`config.mk`:
```
export PLATFORM = ihp-sg13g2
export DESIGN_NAME = updown_ctr_cfg_sequencer
export DESIGN_NICKNAME = d
export VERILOG_FILES = /design/src/rtl/updown_ctr_cfg_sequencer.sv
export SDC_FILE = /design/constraint.sdc
export NUM_CORES = 1
export LEC_CHECK = 0
export BUFFER_PORTS_ARGS = -buffer_cell sg13g2_buf_2
export CAP_MARGIN = 40
export CELL_PAD_IN_SITES_DETAIL_PLACEMENT = 1
export CELL_PAD_IN_SITES_GLOBAL_PLACEMENT = 2
export CORE_MARGIN = 25
export CORE_UTILIZATION = 32
export DETAILED_ROUTE_END_ITERATION = 6
export PLACE_DENSITY_LB_ADDON = 0.08
export SLEW_MARGIN = 20
export SYNTH_ARGS = -nofsm -noshare
export SYNTH_HDL_FRONTEND = slang
export SYNTH_SLANG_ARGS = --single-unit
```
`constraint.sdc`:
```
create_clock -name clk -period 1.5 [get_ports clk]
set_clock_uncertainty 0.15 [all_clocks]
set_input_delay 0.075 -clock clk [delete_from_list [all_inputs] [get_ports clk]]
set_output_delay 0.075 -clock clk [all_outputs]
set_load 0.05 [all_outputs]
```
`src/rtl/updown_ctr_cfg_sequencer.sv`:
```
// Two-requester job sequencer for the 8-bit up/down counter: arbitrates, range-checks,
// programs PLR/ULR/LLR/CCR, pulses start and reports how the run ended.
module updown_ctr_cfg_sequencer #(
  parameter int TIMEOUT_CYC = 1024,
  parameter int TMO_W       = 11
) (
  input  logic        clk,
  input  logic        reset,
  input  logic [1:0]  req_valid,
  input  logic [31:0] req_cfg0,
  input  logic [31:0] req_cfg1,
  output logic [1:0]  req_ack,
  output logic        busy,
  output logic        done,
  output logic        done_id,
  output logic [1:0]  status,
  output logic        ctr_ncs,
  output logic        ctr_nwr,
  output logic        ctr_nrd,
  output logic [1:0]  ctr_a,
  output logic [7:0]  ctr_dout,
  output logic        ctr_start,
  input  logic        ctr_ec,
  input  logic        ctr_err
);

  typedef enum logic [3:0] {
    S_IDLE, S_CHK, S_WR_PLR, S_WR_ULR, S_WR_LLR, S_WR_CCR, S_GAP, S_START, S_RUN, S_DONE
  } state_t;

  localparam logic [1:0] ST_OK  = 2'b00;
  localparam logic [1:0] ST_ERR = 2'b01;
  localparam logic [1:0] ST_TMO = 2'b10;
  localparam logic [1:0] ST_REJ = 2'b11;

  state_t             state_reg, state_next;
  logic [31:0]        cfg_reg;
  logic               id_reg;
  logic               last_grant_reg;
  logic [TMO_W-1:0]   tmo_cnt_reg;

  logic               grant_id;
  logic [1:0]         job_status_next;
  logic               cfg_bad;

  logic [1:0]         req_ack_next;
  logic               ctr_ncs_next, ctr_nwr_next, ctr_start_next;
  logic [1:0]         ctr_a_next;
  logic [7:0]         ctr_dout_next;

  logic [7:0] plr, ulr, llr, ccr;
  assign plr = cfg_reg[31:24];
  assign ulr = cfg_reg[23:16];
  assign llr = cfg_reg[15:8];
  assign ccr = cfg_reg[7:0];
  assign cfg_bad = (plr < llr) || (plr > ulr) || (ccr == 8'd0);

  // Round-robin only matters when both requesters are waiting
  always_comb begin
    if (req_valid == 2'b11) grant_id = ~last_grant_reg;
    else                    grant_id = req_valid[1];
  end

  always_comb begin
    state_next      = state_reg;
    job_status_next = ST_OK;
    case (state_reg)
      S_IDLE:   if (|req_valid) state_next = S_CHK;
      S_CHK: begin
        if (cfg_bad) begin
          state_next      = S_DONE;
          job_status_next = ST_REJ;
        end else begin
          state_next = S_WR_PLR;
        end
      end
      S_WR_PLR: state_next = S_WR_ULR;
      S_WR_ULR: state_next = S_WR_LLR;
      S_WR_LLR: state_next = S_WR_CCR;
      S_WR_CCR: state_next = S_GAP;
      S_GAP:    state_next = S_START;
      S_START:  state_next = S_RUN;
      S_RUN: begin
        if (ctr_err) begin
          state_next      = S_DONE;
          job_status_next = ST_ERR;
        end else if (ctr_ec) begin
          state_next      = S_DONE;
          job_status_next = ST_OK;
        end else if (tmo_cnt_reg == TMO_W'(TIMEOUT_CYC - 1)) begin
          state_next      = S_DONE;
          job_status_next = ST_TMO;
        end
      end
      S_DONE:   state_next = S_IDLE;
      default:  state_next = S_IDLE;
    endcase
  end

  // Outputs are decoded from the next state so they can be registered alongside it
  always_comb begin
    req_ack_next   = 2'b00;
    ctr_ncs_next   = 1'b1;
    ctr_nwr_next   = 1'b1;
    ctr_start_next = 1'b0;
    ctr_a_next     = 2'b00;
    ctr_dout_next  = 8'd0;
    if (state_reg == S_IDLE && state_next == S_CHK)
      req_ack_next = grant_id ? 2'b10 : 2'b01;
    case (state_next)
      S_WR_PLR: begin ctr_ncs_next = 1'b0; ctr_nwr_next = 1'b0; ctr_a_next = 2'b00; ctr_dout_next = plr; end
      S_WR_ULR: begin ctr_ncs_next = 1'b0; ctr_nwr_next = 1'b0; ctr_a_next = 2'b01; ctr_dout_next = ulr; end
      S_WR_LLR: begin ctr_ncs_next = 1'b0; ctr_nwr_next = 1'b0; ctr_a_next = 2'b10; ctr_dout_next = llr; end
      S_WR_CCR: begin ctr_ncs_next = 1'b0; ctr_nwr_next = 1'b0; ctr_a_next = 2'b11; ctr_dout_next = ccr; end
      S_GAP:    ctr_ncs_next = 1'b0;
      S_START:  begin ctr_ncs_next = 1'b0; ctr_start_next = 1'b1; end
      S_RUN:    ctr_ncs_next = 1'b0;
      default:  ;
    endcase
  end

  always_ff @(posedge clk or posedge reset) begin
    if (reset) begin
      state_reg      <= S_IDLE;
      cfg_reg        <= 32'd0;
      id_reg         <= 1'b0;
      last_grant_reg <= 1'b1;
      tmo_cnt_reg    <= '0;
      req_ack        <= 2'b00;
      busy           <= 1'b0;
      done           <= 1'b0;
      done_id        <= 1'b0;
      status         <= 2'b00;
      ctr_ncs        <= 1'b1;
      ctr_nwr        <= 1'b1;
      ctr_nrd        <= 1'b1;
      ctr_a          <= 2'b00;
      ctr_dout       <= 8'd0;
      ctr_start      <= 1'b0;
    end else begin
      state_reg <= state_next;
      if (state_reg == S_IDLE && state_next == S_CHK) begin
        cfg_reg        <= grant_id ? req_cfg1 : req_cfg0;
        id_reg         <= grant_id;
        last_grant_reg <= grant_id;
      end
      // Counter is held at zero outside RUN, so it starts from zero on RUN entry
      if (state_reg == S_RUN) tmo_cnt_reg <= tmo_cnt_reg + 1'b1;
      else                    tmo_cnt_reg <= '0;
      req_ack   <= req_ack_next;
      busy      <= (state_next != S_IDLE);
      done      <= (state_next == S_DONE);
      if (state_next == S_DONE) begin
        done_id <= id_reg;
        status  <= job_status_next;
      end
      ctr_ncs   <= ctr_ncs_next;
      ctr_nwr   <= ctr_nwr_next;
      ctr_nrd   <= 1'b1;
      ctr_a     <= ctr_a_next;
      ctr_dout  <= ctr_dout_next;
      ctr_start <= ctr_start_next;
    end
  end

endmodule
```
`ihp-sg13g2_excerpts/config.mk`:
```
# Excerpt of ihp-sg13g2/config.mk
# The design's config.mk overrides what is set with ?=.
export DONT_USE_CELLS += \
sg13g2_lgcp_1 \
sg13g2_sighold \
sg13g2_slgcp_1 \
sg13g2_dfrbp_2
export IO_PLACER_V ?= Metal2
export IO_PLACER_H ?= Metal3
export CORE_MARGIN ?= 17.5
export PLACE_DENSITY ?= 0.65
export MIN_ROUTING_LAYER    ?= Metal2
export MAX_ROUTING_LAYER    ?= Metal5
```
`ihp-sg13g2_excerpts/tech.lef`:
```
# Excerpt of ihp-sg13g2/lef/sg13g2_tech.lef
LAYER Metal1
  TYPE ROUTING ;
  DIRECTION HORIZONTAL ;
  PITCH 0.42 ;
  WIDTH 0.16 ;
END Metal1
LAYER Metal2
  TYPE ROUTING ;
  DIRECTION VERTICAL ;
  PITCH 0.48 ;
  WIDTH 0.20 ;
END Metal2
LAYER Metal3
  TYPE ROUTING ;
  DIRECTION HORIZONTAL ;
  PITCH 0.42 ;
  WIDTH 0.20 ;
END Metal3
LAYER Metal4
  TYPE ROUTING ;
  DIRECTION VERTICAL ;
  PITCH 0.48 ;
  WIDTH 0.20 ;
END Metal4
LAYER Metal5
  TYPE ROUTING ;
  DIRECTION HORIZONTAL ;
  PITCH 0.42 ;
  WIDTH 0.20 ;
END Metal5
# Excerpt of ihp-sg13g2/lef/sg13g2_stdcell.lef
SITE CoreSite
  CLASS CORE ;
  SIZE 0.48 BY 3.78 ;
END CoreSite
```
`ihp-sg13g2_excerpts/setRC.tcl`:
```
# Excerpt of ihp-sg13g2/setRC.tcl
# Resistance in kohm and capacitance in pF, per um of wire. Final timing uses extracted values instead.
set_layer_rc -layer Metal2 -resistance 2.53519E-03 -capacitance 1.69121E-04
set_layer_rc -layer Metal3 -resistance 1.54329E-03 -capacitance 1.82832E-04
set_layer_rc -layer Metal4 -resistance 6.31424E-04 -capacitance 1.66454E-04
set_layer_rc -layer Metal5 -resistance 6.84051E-04 -capacitance 8.57431E-05
set_wire_rc -signal -resistance 2.07259E-03 -capacitance 1.73072E-04
set_wire_rc -clock -resistance 2.48603E-03 -capacitance 1.44812E-04
```
`ihp-sg13g2_excerpts/cells.lib`:
```
/* Parts of the Liberty data used for synthesis and timing (excerpt, values as in the source). It
   holds, for a selection of cell families, the type with the most instances after synthesis. Some
   cells of the worst setup path after layout are included. Some of that path's arcs have their
   delay table, with only the index points near the path's slews and loads. Of an arc's conditions,
   only those that set its delay on the path are kept. The other tables are samples, cut to their
   first index points. Other cells, attributes and tables are omitted. */
/* ihp-sg13g2/lib/sg13g2_stdcell_typ_1p20V_25C.lib */
library (sg13g2_stdcell_typ_1p20V_25C) {
  delay_model : table_lookup;
  capacitive_load_unit (1,pf);
  leakage_power_unit : "1pW";
  time_unit : "1ns";
  voltage_unit : "1V";
  nom_temperature : 25;
  nom_voltage : 1.2;
  operating_conditions (sg13g2_stdcell_typ_1p20V_25C) {
    process : 1;
    temperature : 25;
    voltage : 1.2;
  }
  lu_table_template (TIMING_DELAY_7x7ds1) {
    variable_1 : input_net_transition;
    variable_2 : total_output_net_capacitance;
  }
  power_lut_template (passive_POWER_7x1ds1) {
    variable_1 : input_transition_time;
  }
  cell (sg13g2_a21oi_1) {
    area : 9.072;
    cell_leakage_power : 114.477;
    pin (Y) {
      direction : "output";
      function : "!((A1*A2)+B1)";
      max_capacitance : 0.3;
    }
    pin (A1) {
      direction : "input";
      capacitance : 0.00301392;
    }
    pin (A2) {
      direction : "input";
      capacitance : 0.00304949;
    }
    pin (B1) {
      direction : "input";
      capacitance : 0.00287829;
    }
  }
  cell (sg13g2_a221oi_1) {
    area : 14.5152;
    pin (Y) {
      direction : "output";
      function : "!((A1*A2)+(B1*B2)+C1)";
      max_capacitance : 0.3;
      timing () {
        related_pin : "B2";
        timing_sense : negative_unate;
        timing_type : combinational;
        when : "(A1 * !A2 * B1 * !C1)";
        cell_rise (TIMING_DELAY_7x7ds1) {
          index_1 ("0.0186, 0.0966, 0.174");
          index_2 ("0.001, 0.0234, 0.039");
          values ( \
            "0.107336, 0.3069, 0.444153", \
            "0.136267, 0.33759, 0.475176", \
            "0.157489, 0.364341, 0.502094" \
          );
        }
      }
    }
    pin (A1) {
      direction : "input";
      capacitance : 0.00296655;
    }
    pin (A2) {
      direction : "input";
      capacitance : 0.00300247;
    }
    pin (B1) {
      direction : "input";
      capacitance : 0.00292453;
    }
    pin (B2) {
      direction : "input";
      capacitance : 0.00302059;
    }
    pin (C1) {
      direction : "input";
      capacitance : 0.0028559;
    }
  }
  cell (sg13g2_and2_1) {
    area : 9.072;
    cell_leakage_power : 137.61;
    pin (X) {
      direction : "output";
      function : "(A*B)";
      max_capacitance : 0.3;
    }
    pin (A) {
      direction : "input";
      capacitance : 0.00254256;
    }
    pin (B) {
      direction : "input";
      capacitance : 0.00253612;
    }
  }
  cell (sg13g2_buf_8) {
    area : 23.5872;
    pin (X) {
      direction : "output";
      function : "A";
      max_capacitance : 2.4;
      timing () {
        related_pin : "A";
        timing_sense : positive_unate;
        timing_type : combinational;
        cell_fall (TIMING_DELAY_7x7ds1) {
          index_1 ("0.0186, 0.0966");
          index_2 ("0.001, 0.1872");
          values ( \
            "0.0630408, 0.128584", \
            "0.100198, 0.166951" \
          );
        }
      }
    }
    pin (A) {
      direction : "input";
      capacitance : 0.00856578;
    }
  }
  cell (sg13g2_dfrbpq_1) {
    area : 48.9888;
    cell_leakage_power : 510.516;
    pin (Q) {
      direction : "output";
      function : "IQ";
      max_capacitance : 0.3;
    }
    pin (CLK) {
      direction : "input";
      capacitance : 0.00276968;
      internal_power () {
        rise_power (passive_POWER_7x1ds1) {
          index_1 ("0.0186, 0.0966");
          values ( \
            "0.0110468, 0.0106605" \
          );
        }
      }
    }
    pin (D) {
      direction : "input";
      capacitance : 0.00141962;
    }
    pin (RESET_B) {
      direction : "input";
      capacitance : 0.00508666;
    }
    ff (IQ,IQN) {
      clear : "RESET_B'";
      clocked_on : "CLK";
      next_state : "D";
    }
  }
  cell (sg13g2_dfrbpq_2) {
    area : 50.8032;
    pin (Q) {
      direction : "output";
      function : "IQ";
      max_capacitance : 0.6;
      timing () {
        related_pin : "CLK";
        timing_sense : non_unate;
        timing_type : rising_edge;
        cell_fall (TIMING_DELAY_7x7ds1) {
          index_1 ("0.0186, 0.0966");
          index_2 ("0.001, 0.0468");
          values ( \
            "0.166796, 0.229169", \
            "0.204373, 0.266674" \
          );
        }
      }
    }
    pin (CLK) {
      direction : "input";
      capacitance : 0.00277906;
    }
    pin (D) {
      direction : "input";
      capacitance : 0.00142328;
    }
    pin (RESET_B) {
      direction : "input";
      capacitance : 0.00513072;
    }
    ff (IQ,IQN) {
      clear : "RESET_B'";
      clocked_on : "CLK";
      next_state : "D";
    }
  }
  cell (sg13g2_nand2b_2) {
    area : 14.5152;
    pin (Y) {
      direction : "output";
      function : "!(!A_N*B)";
      max_capacitance : 0.6;
      timing () {
        related_pin : "B";
        timing_sense : negative_unate;
        timing_type : combinational;
        cell_fall (TIMING_DELAY_7x7ds1) {
          index_1 ("0.0186, 0.0966");
          index_2 ("0.001, 0.0468");
          values ( \
            "0.0274965, 0.129096", \
            "0.0485484, 0.170376" \
          );
        }
      }
    }
    pin (A_N) {
      direction : "input";
      capacitance : 0.00219968;
    }
    pin (B) {
      direction : "input";
      capacitance : 0.00561566;
    }
  }
  cell (sg13g2_nand3_1) {
    area : 9.072;
    pin (Y) {
      direction : "output";
      function : "!(A*B*C)";
      max_capacitance : 0.3;
      timing () {
        related_pin : "A";
        timing_sense : negative_unate;
        timing_type : combinational;
        cell_fall (TIMING_DELAY_7x7ds1) {
          index_1 ("0.174, 0.3294, 0.6408");
          index_2 ("0.001, 0.0234, 0.039");
          values ( \
            "0.0856332, 0.252329, 0.347774", \
            "0.108146, 0.311207, 0.416124", \
            "0.140848, 0.401689, 0.527262" \
          );
        }
      }
    }
    pin (A) {
      direction : "input";
      capacitance : 0.00287977;
    }
    pin (B) {
      direction : "input";
      capacitance : 0.00300949;
    }
    pin (C) {
      direction : "input";
      capacitance : 0.00297917;
    }
  }
  cell (sg13g2_nor2_1) {
    area : 7.2576;
    cell_leakage_power : 82.9235;
    pin (Y) {
      direction : "output";
      function : "!(A+B)";
      max_capacitance : 0.3;
    }
    pin (A) {
      direction : "input";
      capacitance : 0.00304068;
    }
    pin (B) {
      direction : "input";
      capacitance : 0.00291906;
    }
  }
  cell (sg13g2_o21ai_1) {
    area : 9.072;
    cell_leakage_power : 126.64;
    pin (Y) {
      direction : "output";
      function : "!((A1+A2)*B1)";
      max_capacitance : 0.3;
      timing () {
        related_pin : "A2";
        timing_sense : negative_unate;
        timing_type : combinational;
        cell_rise (TIMING_DELAY_7x7ds1) {
          index_1 ("0.0186, 0.0966");
          index_2 ("0.001, 0.0234, 0.039");
          values ( \
            "0.0584838, 0.216364, 0.323736", \
            "0.0878974, 0.251992, 0.359716" \
          );
        }
      }
    }
    pin (A1) {
      direction : "input";
      capacitance : 0.00337155;
    }
    pin (A2) {
      direction : "input";
      capacitance : 0.0033406;
    }
    pin (B1) {
      direction : "input";
      capacitance : 0.00320963;
    }
  }
  cell (sg13g2_or2_1) {
    area : 9.072;
    pin (X) {
      direction : "output";
      function : "(A+B)";
      max_capacitance : 0.3;
      timing () {
        related_pin : "A";
        timing_sense : positive_unate;
        timing_type : combinational;
        cell_fall (TIMING_DELAY_7x7ds1) {
          index_1 ("0.0186, 0.0966");
          index_2 ("0.001, 0.0234");
          values ( \
            "0.0927283, 0.157376", \
            "0.122088, 0.187558" \
          );
        }
      }
    }
    pin (A) {
      direction : "input";
      capacitance : 0.00246875;
    }
    pin (B) {
      direction : "input";
      capacitance : 0.00229712;
    }
  }
}
```
Cells and area after synthesis, for the excerpt's cell types
Cells by type: dfrbpq_1 (count 69, total area 3380.2 um^2); a21oi_1 (count 49, total area 444.5 um^2); nor2_1 (count 46, total area 333.8 um^2); and2_1 (count 37, total area 335.7 um^2); o21ai_1 (count 32, total area 290.3 um^2); a221oi_1 (count 13, total area 188.7 um^2); or2_1 (count 5, total area 45.4 um^2); nand3_1 (count 3, total area 27.2 um^2); types not in the excerpt (16) (count 132, total area 1288.1 um^2); all cells (count 386, total area 6334.0 um^2).

Worst setup path after layout, arc by arc
Extracted parasitics: loads include the wires, and delays are computed at the effective capacitance, not at the whole load.

Kind: register to register. Clock arrival at the launching flip-flop: 0.2909 ns.

Arc by arc: dfrbpq_2 (arc CLK -> Q, edge in and out rise -> fall, wire delay to the input 0.0000 ns, input transition 0.0275 ns, fanout 3, load capacitance 0.0101 pF, arc delay 0.1835 ns, output arrival 0.4744 ns); or2_1 (arc A -> X, edge in and out fall -> fall, wire delay to the input 0.0000 ns, input transition 0.0292 ns, fanout 1, load capacitance 0.0036 pF, arc delay 0.1042 ns, output arrival 0.5786 ns); a221oi_1 (arc B2 -> Y, edge in and out fall -> rise, wire delay to the input 0.0000 ns, input transition 0.0292 ns, fanout 2, load capacitance 0.0090 pF, arc delay 0.1827 ns, output arrival 0.7614 ns); nand3_1 (arc A -> Y, edge in and out rise -> fall, wire delay to the input 0.0001 ns, input transition 0.1750 ns, fanout 2, load capacitance 0.0082 pF, arc delay 0.1394 ns, output arrival 0.9009 ns); or2_1 (arc B -> X, edge in and out fall -> fall, wire delay to the input 0.0001 ns, input transition 0.1105 ns, fanout 1, load capacitance 0.0046 pF, arc delay 0.1326 ns, output arrival 1.0335 ns); a221oi_1 (arc B2 -> Y, edge in and out fall -> rise, wire delay to the input 0.0000 ns, input transition 0.0336 ns, fanout 1, load capacitance 0.0075 pF, arc delay 0.1706 ns, output arrival 1.2042 ns); buf_2 (arc A -> X, edge in and out rise -> rise, wire delay to the input 0.0001 ns, input transition 0.1578 ns, fanout 3, load capacitance 0.0245 pF, arc delay 0.1496 ns, output arrival 1.3538 ns); nand2b_2 (arc B -> Y, edge in and out rise -> fall, wire delay to the input 0.0004 ns, input transition 0.0630 ns, fanout 2, load capacitance 0.0134 pF, arc delay 0.0700 ns, output arrival 1.4242 ns); buf_8 (arc A -> X, edge in and out fall -> fall, wire delay to the input 0.0001 ns, input transition 0.0572 ns, fanout 7, load capacitance 0.0378 pF, arc delay 0.0941 ns, output arrival 1.5184 ns); o21ai_1 (arc A2 -> Y, edge in and out fall -> rise, wire delay to the input 0.0004 ns, input transition 0.0299 ns, fanout 1, load capacitance 0.0050 pF, arc delay 0.0911 ns, output arrival 1.6099 ns).

Arrival: 1.6100 ns. Data required time: 1.5112 ns. Setup slack: -0.0988 ns.

==> results by group <==
Status
  – Outcome: finished, violations left
  – Violated checks: hold timing, fanout limit, setup timing

Placement
  – Placed cells: 531
  – GP Congestion: 0.517
  – Placed inst area: 0.00760 mm2
  – IO Port Bufs: 89
  – Dpl hpwl: 13.0 mm

Power and ir drop
  – Total power draw: 0.00869 W
  – Max VDD drop: 18300 uV
  – PD cells: 902 mW/mm2
  – LEAKAGE: 611 nW

Route
  – Routed wl Metal3: 6.58 mm
  – Detailed-routing wirelength on Metal2: 10.7 mm
  – Routed vias: 3476
  – Drt first pass iters: 4
  – Total Routed Length: 17.5 mm
  – Residual DRC count: 0
  – Drt via density: 5.50
  – First DRT Iteration DRCs: 163
  – DR WL Metal4: 190 um
  – Routed Antenna Nets: 0
  – WL per Instance: 27.7 um

STA
  – Max Freq: 625 MHz
  – Setup ws final: -0.0988 ns
  – Final worst path period need: 1.60 ns
  – Hold WS: -0.0125 ns
  – Final Hold Viols: 1
  – Slew headroom: 0.903
  – Final cycle utilization of the critical path: 1.07
  – Least-Margin Pin Slew: 0.243 ns
  – Unrepaired setup endpoints after global routing: true
  – Max-fanout violation count: 1
  – Setup violators final: 16
  – Max Slew Vio Count: 0

Floorplanning
  – Starting Density: 0.332
  – Row cnt: 36
  – Die ar.: 0.0364 mm2
  – Tapcells: 0
  – Die width: 191 um
  – Ports: 91
  – Core area: 0.0191 mm2
  – Die H: 191 um

Run
  – Max-cap viol count: 0

Clock tree
  – Clock tree buffer depth: 2
  – Worst-Skew Late Latency: 0.29 ns
  – CTS tree: built
  – Clock sink count: 69
  – Num CTS Buffers: 17
  – H-Tree Depth: 4
  – Worst-path clk slew: 0.03 ns
  – CTS root buf: buf_8

Synthesis
  – Top_reg_cell synth: dfrbpq_1
  – Top post-synthesis cells by area: dfrbpq_1 53%, a21oi_1 7.0%, and2_1 5.3%
  – Synthesized area: 0.00633 mm2
  – Top-area cell type share of the netlist area: 0.534
  – Post-synth top cells: 69 x dfrbpq_1, 49 x a21oi_1, 46 x nor2_1
  – Synth unique cells: 24
  – Post-Syn Nets: 456
  – Ys Warns: 1
  – Avg Cell Area, Syn: 16.4 um2
  – Top-count cell post-synth: dfrbpq_1
  – Gate Count Post-Synth: 386
  – Sequential share of the synthesized area: 0.534
  – Register bit total from synthesis: 69
  – Top cell type by total area after synthesis: dfrbpq_1

Critical path
  – Critical Path Start: cfg_reg[23]
  – Reg2reg start: cfg_reg[23]
  – Critical path cell sequence: or2_1 -> a221oi_1 -> nand3_1 -> or2_1 -> a221oi_1 -> buf_2 -> nand2b_2 -> buf_8 -> o21ai_1
  – CP peak stage delay: 0.18 ns
  – WP data required: 1.51 ns
  – Crit Path Class: reg2reg
  – Critical path capture point type: flop
  – Worst path arrival time: 1.61 ns
  – Worst Setup Start Kind: flop
  – Slowest-stage cell, CP: dfrbpq_2
  – Worst-path fanout max: 7

Global routing
  – GRT Residual Overflow: 0
  – Total GRT Usage: 0.0660
  – Initial antenna violation count: 0
  – First-pass GRT wire length: 26.6 mm
  – Largest net degree at the start of global routing: 17
  – Vias in the first global route: 3750

Cells and area
  – Max FFs per register: 32
  – Non-filler cells, final: 632
  – Antenna cell count: 0
  – Post-layout util: 0.505
  – Non-Filler Cell Area, Final: 0.00963 mm2
  – Layout cell share with drive strength beyond 1: 0.214
  – Final net count: 693
  – Area Overhead vs Synth: 52.1%

Hold path
  – HP Start: req_valid[0]
  – Worst min-delay path class: in2reg
==> final timing paths <==
check / slack, ns / depth (start not counted) / endpoint
worst min-delay path: -0.01 / 4 / req_ack[0]
worst max-delay path: -0.1 / 9 / ctr_dout[3]
worst min register to register: 0.17 / 1 / done_id
worst max register to register: -0.1 / 9 / ctr_dout[3]
max in group asynchronous: 0.47 / 5 / cfg_reg[4]
min in group asynchronous: 0.25 / 3 / req_ack[0]
==> metrics by stage <==
step | setup WS (ns) | setup TNS (ns) | hold slack (ns)
floorplan | 0.0590 | 0 | 0.0662
global placement | -0.0741 | -0.879 | 0.143
detailed placement | -0.126 | -1.36 | 0.142
CTS | -0.116 | -1.15 | 0.0312
global route | -0.239 | -3.34 | 0.00696
finish | -0.0988 | -1.13 | -0.0125
==> worst max-delay path, delay by kind of cell (launching register included) <==
| family | cells | cell delay [ns] |
|---|---|---|
| AO/OA/AOI/OAI | 3 | 0.44 |
| buffers and inverters | 2 | 0.24 |
| flip-flops | 1 | 0.18 |
| AND/OR/NAND/NOR | 4 | 0.44 |
==> cells by family after synthesis <==
kind of cell | count (synthesis) | share of synthesized area
flops | 69 | 0.534
other cells | 1 | 0.00115
xor+xnor | 16 | 0.0367
compound gates | 100 | 0.157
mux | 12 | 0.0344
buf+inv | 36 | 0.0387
simple gates | 152 | 0.199
==> per-layer routing <==
| metal | up-vias | share of wire | global-route usage |
|---|---|---|---|
| Metal3 | 38 | 0.38 | 0.0905 |
| Metal4 | 0 | 0.011 | 0 |
| Metal2 | 1577 | 0.61 | 0.184 |
| Metal1 | 1861 | - | - |
| Metal5 | - | 0 | 0 |
==> cells in the final DEF, fill, tap and decap left out <==
cell type and instances:
and2_1 36, dfrbpq_2 4, nand2b_1 7, a22oi_1 3, tiehi 1, buf_2 101
nand3_1 3, xor2_1 8, nor4_1 4, inv_1 25, buf_4 2, or2_1 5
nand2b_2 1, buf_16 16, buf_8 5, nand2_1 27, a21o_1 3, dlygate4sd3_1 68
xnor2_1 8, and2_2 1, mux2_1 12, nor2b_1 11, nand4_1 3, buf_1 64
inv_2 1, a221oi_1 13, nor3_1 5, dfrbpq_1 65, o21ai_1 32, a21oi_2 1
nor4_2 1, a21oi_1 48, nand2_2 2, nor2_1 46
==> cell type report <==
class                   instances  area (um2)
fillers                      1292        9440
flip-flops and latches         69        3390
multi-input cells             280        2730
inverters                      15        83.5
clock inverters                11        59.9
repair buffers                239        2610
tie cells                       1        7.26
clock buffers                  17         749
==> what timing repair did <==
| item | CTS | global route |
|---|---|---|
| endpoints found under the hold margin | 39 | 0 |
| endpoints found under the setup margin | 16 | 21 |
| hold buffers | 68 | 0 |
| gates resized for setup | 2 | 11 |
| pin swaps | 7 | 12 |
| setup buffers | 4 | 2 |
==> report_power, final <==
part / total [W] / internal, W / switching (W)
sequential: 0.00373 / 0.00343 / 0.000305
combinational: 0.00266 / 0.00121 / 0.00145
clock: 0.00230 / 0.00162 / 0.000683
total: 0.00869 / 0.00625 / 0.00244
(Power assumes the default switching activity.)
